[config.mk]
export PLATFORM = asap7
export DESIGN_NAME = multi_pad_controller
export DESIGN_NICKNAME = d
export VERILOG_FILES = /design/src/rtl/multi_pad_controller_pkg.sv /design/src/rtl/pad_decode.sv /design/src/rtl/multi_pad_controller.sv
export SDC_FILE = /design/constraint.sdc
export NUM_CORES = 1
export LEC_CHECK = 0
export BUFFER_PORTS_ARGS = -buffer_cell BUFx4_ASAP7_75t_R
export CORE_MARGIN = 2.5
export CORE_UTILIZATION = 40
export CORNER = TC
export DETAILED_ROUTE_END_ITERATION = 10
export PLACE_DENSITY_LB_ADDON = 0.1
export SLEW_MARGIN = 20
export SYNTH_ARGS = -nofsm -noshare
export SYNTH_HDL_FRONTEND = slang
export SYNTH_SLANG_ARGS = --single-unit
[constraint.sdc]
# times in ps, capacitances in fF
create_clock -name clk -period 740 [get_ports clk]
set_clock_uncertainty 15 [all_clocks]
set_input_delay 0 -clock clk [delete_from_list [all_inputs] [get_ports clk]]
set_output_delay 0 -clock clk [all_outputs]
set_load 1 [all_outputs]
[src/rtl/multi_pad_controller_pkg.sv]
// Shared definitions for the multi-pad Genesis controller reader:
// button bit indices, sequencer states, sampling phases, pin bundle.
package multi_pad_controller_pkg;

  localparam int BTN_UP    = 0;
  localparam int BTN_DOWN  = 1;
  localparam int BTN_LEFT  = 2;
  localparam int BTN_RIGHT = 3;
  localparam int BTN_A     = 4;
  localparam int BTN_B     = 5;
  localparam int BTN_C     = 6;
  localparam int BTN_START = 7;
  localparam int BTN_X     = 8;
  localparam int BTN_Y     = 9;
  localparam int BTN_Z     = 10;
  localparam int BTN_MODE  = 11;
  localparam int BTN_W     = 12;

  localparam logic [2:0] P_PRESENT = 3'd0;
  localparam logic [2:0] P_DIR     = 3'd1;
  localparam logic [2:0] P_SIX     = 3'd4;
  localparam logic [2:0] P_XYZ     = 3'd5;
  localparam logic [2:0] P_LAST    = 3'd7;

  typedef enum logic [1:0] {
    ST_IDLE    = 2'd0,
    ST_SCAN    = 2'd1,
    ST_PUBLISH = 2'd2
  } state_t;

  // Synchronised, still active-low pin levels of one pad.
  typedef struct packed {
    logic start_c;
    logic a_b;
    logic right;
    logic left_x;
    logic down_y;
    logic up_z;
  } pins_t;

endpackage

[src/rtl/pad_decode.sv]
// Per-pad decoder: samples pins on phase strobes, tracks present/six
// flags and publishes the button word plus pressed edges.
//   in : clk, reset, sample, phase, publish, pins
//   out: buttons, edges, present, six
module pad_decode
  import multi_pad_controller_pkg::*;
(
  input  logic             clk,
  input  logic             reset,
  input  logic             sample,
  input  logic [2:0]       phase,
  input  logic             publish,
  input  pins_t            pins,
  output logic [BTN_W-1:0] buttons,
  output logic [BTN_W-1:0] edges,
  output logic             present,
  output logic             six
);

  logic [BTN_W-1:0] acc;
  logic [BTN_W-1:0] word_new;
  logic             pres_acc;
  logic             six_acc;

  always_comb begin
    word_new = '0;
    if (pres_acc) word_new = acc;
  end

  always_ff @(posedge clk or negedge reset) begin
    if (!reset) begin
      acc      <= '0;
      pres_acc <= 1'b0;
      six_acc  <= 1'b0;
      buttons  <= '0;
      edges    <= '0;
      present  <= 1'b0;
      six      <= 1'b0;
    end else begin
      edges <= '0;
      if (sample) begin
        case (phase)
          P_PRESENT: begin
            pres_acc       <= ~pins.left_x & ~pins.right;
            acc            <= '0;
            acc[BTN_A]     <= ~pins.a_b;
            acc[BTN_START] <= ~pins.start_c;
          end
          P_DIR: begin
            acc[BTN_UP]    <= ~pins.up_z;
            acc[BTN_DOWN]  <= ~pins.down_y;
            acc[BTN_LEFT]  <= ~pins.left_x;
            acc[BTN_RIGHT] <= ~pins.right;
            acc[BTN_B]     <= ~pins.a_b;
            acc[BTN_C]     <= ~pins.start_c;
          end
          P_SIX: begin
            six_acc  <= pres_acc & ~pins.up_z & ~pins.down_y;
            // a live pad drives left/right low on every low select,
            // so losing that here means it was pulled mid-scan
            pres_acc <= pres_acc & ~pins.left_x & ~pins.right;
          end
          P_XYZ: begin
            if (six_acc) begin
              acc[BTN_MODE] <= ~pins.right;
              acc[BTN_Z]    <= ~pins.up_z;
              acc[BTN_Y]    <= ~pins.down_y;
              acc[BTN_X]    <= ~pins.left_x;
            end else begin
              acc[BTN_MODE:BTN_X] <= '0;
            end
          end
          default: ;
        endcase
      end
      if (publish) begin
        buttons <= word_new;
        edges   <= word_new & ~buttons;
        present <= pres_acc;
        six     <= six_acc & pres_acc;
      end
    end
  end

endmodule

[src/rtl/multi_pad_controller.sv]
// Scans NUM_PADS Genesis pads per vga_vs frame with a shared select.
//   in : clk, reset(n), pad pins, vga_vs
//   out: selectSignal, buttonsOut, pressed_edge, pad_present, six_button, frame_valid
module multi_pad_controller
  import multi_pad_controller_pkg::*;
#(
  parameter int NUM_PADS     = 2,
  parameter int PHASE_CYCLES = 500,
  parameter int SYNC_STAGES  = 2
) (
  input  logic                      clk,
  input  logic                      reset,
  input  logic [NUM_PADS-1:0]       up_z,
  input  logic [NUM_PADS-1:0]       down_y,
  input  logic [NUM_PADS-1:0]       left_x,
  input  logic [NUM_PADS-1:0]       right,
  input  logic [NUM_PADS-1:0]       a_b,
  input  logic [NUM_PADS-1:0]       start_c,
  input  logic                      vga_vs,
  output logic [NUM_PADS-1:0]       selectSignal,
  output logic [BTN_W*NUM_PADS-1:0] buttonsOut,
  output logic [BTN_W*NUM_PADS-1:0] pressed_edge,
  output logic [NUM_PADS-1:0]       pad_present,
  output logic [NUM_PADS-1:0]       six_button,
  output logic                      frame_valid
);

  localparam int SW = 6 * NUM_PADS + 1;
  localparam int CW = (PHASE_CYCLES > 2) ? $clog2(PHASE_CYCLES) : 1;
  localparam logic [CW-1:0] CNT_LAST = CW'(PHASE_CYCLES - 1);

  logic [SYNC_STAGES-1:0][SW-1:0] sync_q;
  logic [SW-1:0] raw;
  logic [SW-1:0] syn;
  logic          vs_s;
  logic          vs_d;
  logic          vs_rise;

  state_t        state;
  state_t        state_n;
  logic [2:0]    phase;
  logic [CW-1:0] cnt;
  logic          phase_end;
  logic          scan_done;
  logic          sel;

  assign raw = {vga_vs, start_c, a_b, right, left_x, down_y, up_z};
  assign syn = sync_q[SYNC_STAGES-1];
  assign vs_s = syn[SW-1];
  assign vs_rise = vs_s & ~vs_d;

  always_ff @(posedge clk or negedge reset) begin
    if (!reset) begin
      sync_q <= '0;
      vs_d   <= 1'b0;
    end else begin
      sync_q[0] <= raw;
      for (int i = 1; i < SYNC_STAGES; i++)
        sync_q[i] <= sync_q[i-1];
      vs_d <= vs_s;
    end
  end

  assign phase_end = (state == ST_SCAN) && (cnt == CNT_LAST);
  assign scan_done = phase_end && (phase == P_LAST);

  always_comb begin
    state_n = state;
    unique case (1'b1)
      state == ST_IDLE:    if (vs_rise) state_n = ST_SCAN;
      state == ST_SCAN:    if (scan_done) state_n = ST_PUBLISH;
      state == ST_PUBLISH: state_n = ST_IDLE;
      default:             state_n = ST_IDLE;
    endcase
  end

  always_ff @(posedge clk or negedge reset) begin
    if (!reset) begin
      state <= ST_IDLE;
      phase <= '0;
      cnt   <= '0;
    end else begin
      state <= state_n;
      if (state == ST_SCAN) begin
        if (cnt == CNT_LAST) begin
          cnt <= '0;
          // hold at the last phase; PUBLISH returns it to 0
          if (phase != P_LAST) phase <= phase + 3'd1;
        end else begin
          cnt <= cnt + CW'(1);
        end
      end else begin
        cnt   <= '0;
        phase <= '0;
      end
    end
  end

  assign sel = (state == ST_SCAN) ? phase[0] : 1'b1;
  assign selectSignal = {NUM_PADS{sel}};
  assign frame_valid = (state == ST_PUBLISH);

  for (genvar k = 0; k < NUM_PADS; k++) begin : g_pad
    pins_t pins;
    assign pins.up_z    = syn[k];
    assign pins.down_y  = syn[NUM_PADS + k];
    assign pins.left_x  = syn[2*NUM_PADS + k];
    assign pins.right   = syn[3*NUM_PADS + k];
    assign pins.a_b     = syn[4*NUM_PADS + k];
    assign pins.start_c = syn[5*NUM_PADS + k];

    pad_decode u_dec (
      .clk     (clk),
      .reset   (reset),
      .sample  (phase_end),
      .phase   (phase),
      .publish (scan_done),
      .pins    (pins),
      .buttons (buttonsOut[BTN_W*k +: BTN_W]),
      .edges   (pressed_edge[BTN_W*k +: BTN_W]),
      .present (pad_present[k]),
      .six     (six_button[k])
    );
  end

endmodule
==> flow_summary.toml, run 1 <==
[status]
run_status = "completed"

[clock_tree]
postCtsSetupBuffers = 0
cts_buffer_depth = 2
clk_pin_slew_ps = 15
htree_levels = 4
cts_tree = "built"
clk_latency_ps = 83
cts_buffers = 17
clock-sinks = 121
cts_root_buffer = "BUFx4"

[timing]
setup_slack_ps = 271.3
finalCritPeriodShare_pct = 63.34
drv_slew = 0
finalSetupViolations = 0
rsz0062_at_grt = "false"
max_slew_margin_pct = 32.65
hold_ws_ps = 12.76
fmax_ghz = 2.133
fin_crit_ps = 468.7
setup_tns_ps = 0
hold_viol = 0
worst_pin_slew_ps = 215.5

[floorplan]
ioPinCount = 70
die_area_um2 = 350.1
initial_core_util_pct = 40.77
fp.dieH_um = 18.71
fp.coreArea_um2 = 184.4
die_w_um = 18.71
rows = 50

[yosys]
ys_warn_count = 1
syn-instance-count = 469
yosysSeqAreaShare_pct = 61.00
avgSynthCellArea_um2 = 0.1603
async_reset_ff_share_pct = 100.0
synth_xor_area_share_pct = 1.067
synth_adder_area_share_pct = 0
synth_ff_type = "DFFASRHQNx1"
synth_comb_area_leader = "simple AND/OR/NAND/NOR gates"
synth_seq_cells = 121
synth_cell_types = 26
synth_compound_area_share_pct = 9.851
synth_simple_gate_area_share_pct = 16.93
syn_area_um2 = 75.19

[grt]
grt_use_total_pct = 5.350
globalRoute.totalOverflow = 0
first_global_vias = 4806
grt_max_degree = 76
grt_pass1_wl_um = 2419

[detailed_routing]
drt-initial-drc-count = 176
vias = 4941
routedWlPerCell_um = 1.748
vias_per_cell = 5.847
first_pass_iters = 4
final_antenna_net_count = 0
wl_um = 1477
drc = 0

[pwr]
ir_worst_vdd_mv = 1.590
power.density_nw_per_um2 = 3831
p_leak_nw = 75.66

[place]
pre_cts_slack_ps = 280.7
hpwl_um = 1016
port_buffers = 69
place.gp.congestion = 0.5530

[critical_path]
worstSetupPathType = "flip-flop to flip-flop"
worstPathRequired_ps = 787
arrival_ps = 516
ff2ff_path_depth = 5
crit_path_start_kind = "flip-flop"
cp-end-kind = "flip-flop"
worstPathMaxFanout = 51

[job]
maxCapViolCount = 0

[layout]
fill_cells = 965
multiInputGateArea_um2 = 20.94
regArea_um2 = 45.87
antenna_cells = 0
fin_util_pct = 53.87
syn2layout_area_growth_pct = 32.15
drive_gt1_share_pct = 29.40
nNetsFinal = 747

[hold_path]
worstHoldPathType = "primary input to asynchronous set/reset pin"
critical path, stage by stage (launching register included):
cell	delay, ps
DFFASRHQNx1	73
OR4x1	46
OR5x1	105
BUFx3	83
NOR3x1	67
AND3x1	36
registers in the layout, summed over array words and instances (netlist names):
register,cells
vs_d,1
g_pad.u_dec.pres_acc,2
g_pad.u_dec.edges,24
sync_q,13
syn,13
g_pad.u_dec.acc,24
cnt,9
g_pad.u_dec.six_acc,2
phase,3
g_pad.u_dec.present,2
state,2
g_pad.u_dec.buttons,24
g_pad.u_dec.six,2
logic make-up (layout without fill, tap and decap cells):
family	Yosys count	count (layout)
flops	121	121
other cells	1	121
compound gates	65	65
buf+inv	148	304
simple gates	129	129
xor+xnor	5	5
Yosys cell counts (all sizes together) (4+ instances only):
library cell	n	area share [%]
AND5	8	1.2
XOR2	5	1.1
OAI21	44	6.8
NOR3	4	0.85
DFFASRHQN	121	61
OR4	45	6.1
AND3	32	3.7
OR5	7	1.1
NOR2	4	0.54
NAND2	6	0.70
OA21	14	1.9
INV	113	6.6
BUF	35	4.5
AND2	5	0.58
OR3	16	1.9
stage by stage:
stage               total power [mW]  instances  cell area, um^2
floorplan                     0.1547        589            80.44
global placement              0.1622        726            87.26
detailed placement            0.1625        726            87.26
CTS                           0.3816        840            98.50
global route                  0.3921        845            99.36
finish                        0.3806        845            99.36
metal layers:
metal  vias up  routed length [um]  track usage (%)
M5           0                  47            1.768
M7           -                   0                0
M6           0                   0                0
M2        2760                 571            11.20
M1        1929                   -                -
M4          55                 114            2.316
M3         197                 744            10.85
power breakdown:
part | switching (mW) | internal, mW | total (mW)
registers | 0.00616 | 0.127 | 0.133
logic | 0.0182 | 0.0179 | 0.0362
clock network | 0.0811 | 0.131 | 0.212
worst paths after layout:
kind                                          start                                     to  slack, ps
max in group asynchronous                     reset  g_pad[0].u_dec.buttons[3]$_DFFE_PN0P_        587
worst max register to register     cnt[4]$_DFF_PN0_      g_pad[1].u_dec.edges[7]$_DFF_PN0_        271
worst max-delay path               cnt[4]$_DFF_PN0_      g_pad[1].u_dec.edges[7]$_DFF_PN0_        271
min in group clk                         start_c[1]                   sync_q[11]$_DFF_PN0_         13
worst min register to register  sync_q[7]$_DFF_PN0_                       syn[7]$_DFF_PN0_         28
worst min-delay path                          reset      g_pad[1].u_dec.edges[3]$_DFF_PN0_         13
cell type report:
type,instances,share of cell area (%)
Inverter,113,4.974
Sequential cell,121,46.16
Clock inverter,8,0.6897
Tie cell,121,5.326
Multi-Input combinational cell,199,21.07
Timing Repair Buffer,159,14.23
Clock buffer,24,4.607
Tap cell,100,2.935
what timing repair did:
item | CTS | global route
resized for setup | 0 | 0
hold endpoints to repair | 59 | 17
hold buffers | 82 | 3
layout by cell type, fill, tap and decap left out:
master	instances
OA211x2	1
BUFx10	19
XOR2x2	5
NOR2x2	1
OR5x1	7
NOR2x1	3
TIEHIx1	121
AO21x1	1
INVx5	1
OA21x2	14
OAI21x1	44
INVx3	2
AND5x1	8
NAND2x1	6
NOR3x1	4
AND3x1	32
AOI21x1	3
OR4x1	45
OR2x2	2
BUFx3	3
BUFx8	3
INVx1	113
AOI22x1	2
INVx4	5
OR3x1	16
BUFx2	86
DFFASRHQNx1	121
BUFx4	70
BUFx16f	2
AND2x2	5
Power figures use the tool's default switching activity.
==> run 2: changes to the inputs <==
- clock period: 740 -> 400 ps (I/O delays scaled with it)
==> run 2 against run 1 <==
Net effect:
- global-route usage about the same
- combinational power increased by 81%
- critical path depth unchanged
- clock power rose by 75%
- worst setup slack got worse by 240 ps
- non-clock buffer count is 7 higher
- hold slack got worse by 4.9 ps
- via count down 0.20%
- sequential cell count unchanged
- sequential share of layout area decreased by 0.14 points
- critical endpoint is now g_pad[1].u_dec.edges[5]$_DFF_PN0_
==> flow_summary.toml, run 2 (synthesis gave the netlist of run 1 again) <==
[pwr]
ir_worst_vdd_mv = 2.257
power.density_nw_per_um2 = 6851
p_leak_nw = 76.66
p_total_mw = 0.6828

[floorplan]
fp.dieH_um = 18.71
die_area_um2 = 350.1
rows = 50
ioPinCount = 70
fp.coreArea_um2 = 184.4
initial_core_util_pct = 40.77
die_w_um = 18.71

[grt]
first_global_vias = 4810
grt_use_total_pct = 5.397
grt_max_degree = 71
grt_pass1_wl_um = 2429
globalRoute.totalOverflow = 0

[clock_tree]
clk_pin_slew_ps = 15
clock-sinks = 121
clk_latency_ps = 83
cts_root_buffer = "BUFx4"
htree_levels = 4
cts_buffers = 17
cts_tree = "built"
postCtsSetupBuffers = 0
cts_buffer_depth = 2

[timing]
worst_pin_slew_ps = 146.1
max_slew_margin_pct = 54.34
setup_slack_ps = 29.86
drv_slew = 0
finalSetupViolations = 0
hold_ws_ps = 7.889
finalCritPeriodShare_pct = 92.53
hold_viol = 0
setup_tns_ps = 0
fin_crit_ps = 370.1
rsz0062_at_grt = "false"
fmax_ghz = 2.702

[critical_path]
arrival_ps = 418
worstSetupPathType = "flip-flop to flip-flop"
r2r-end = "g_pad[1].u_dec.edges[5]$_DFF_PN0_"
startpoint = "cnt[4]$_DFF_PN0_"
worstPathMaxFanout = 70
endpoint = "g_pad[1].u_dec.edges[5]$_DFF_PN0_"
r2r-start = "cnt[4]$_DFF_PN0_"
crit_path_start_kind = "flip-flop"
ff2ff_path_depth = 5
worstPathRequired_ps = 448
cp-end-kind = "flip-flop"
ff2ff_setup_slack_ps = 30

[layout]
final_area_um2 = 99.67
syn2layout_area_growth_pct = 32.56
fin_util_pct = 54.04
antenna_cells = 0
nNetsFinal = 754
instances_no_fill = 852
mostFrequentLayoutCells = "DFFASRHQNx1, TIEHIx1, INVx1"
reg_top3 = "g_pad.u_dec.acc x24, g_pad.u_dec.buttons x24, g_pad.u_dec.edges x24"
drive_gt1_share_pct = 30.05

[place]
place_area_um2 = 88.22
place.gp.congestion = 0.5482
port_buffers = 69
hpwl_um = 1021
dp_cells = 735
pre_cts_slack_ps = 48.53

[status]
run_status = "completed"

[detailed_routing]
routedWlPerCell_um = 1.728
first_pass_iters = 4
drt-initial-drc-count = 130
vias_per_cell = 5.788
final_antenna_net_count = 0
drc = 0
vias = 4931
wl_um = 1472

[hold_path]
worstHoldPathType = "primary input to asynchronous set/reset pin"

[job]
maxCapViolCount = 0
[run 2: changes by cell type in the layout (fill, tap and decap cells not counted), sizes merged]
| cell | delta |
|---|---|
| CKINVDC | +1 |
| BUF | +3 |
| INV | +3 |
[run 2: how the worst min path moves through the flow]
stage                                                    to       from  depth (start not counted)  slack (ps)
after global routing      g_pad[1].u_dec.edges[6]$_DFF_PN0_      reset                          7           7
after global placement                  sync_q[4]$_DFF_PN0_  left_x[0]                          1          -2
after CTS                               sync_q[8]$_DFF_PN0_     a_b[0]                          7           7
final                     g_pad[1].u_dec.edges[3]$_DFF_PN0_      reset                          7           8
after detailed placement                sync_q[2]$_DFF_PN0_  down_y[0]                          1          -2
after floorplan                            cnt[0]$_DFF_PN0_      reset                          0         -36
[run 2: worst max-delay path: stages, from the launching register on]
cell and delay, ps:
DFFASRHQNx1 73, OR4x1 46, OR5x1 51, BUFx10 33, NOR3x1 65, AND3x1 35
[run 2: timing repair]
item,in CTS,in global routing
hold buffers,85,0
hold endpoints to repair,91,0
endpoints found under the setup margin,0,0
[run 2: report_power, final]
part	switching (mW)	internal, mW	leakage [nW]
combinational	0.0335	0.0318	51.5
clock	0.159	0.212	7.01
sequential	0.0116	0.234	18.2
[run 2: routing by layer]
metal | GRT usage [%] | wire length (um) | part of all wire (%)
M7 | 0 | 0 | 0
M6 | 0 | 0 | 0
M5 | 1.848 | 48 | 3.3
M4 | 2.316 | 104 | 7.1
M3 | 10.90 | 738 | 50
M2 | 11.32 | 580 | 39
[run 2: layout make-up]
type,count,area [um^2]
tie cells,121,5.293
clock buffers,20,3.849
well taps,100,2.916
inverters,113,4.943
repair buffers,166,14.57
multi-input cells,199,20.94
fillers,984,84.77
clock inverters,12,1.298
flip-flops and latches,121,45.87
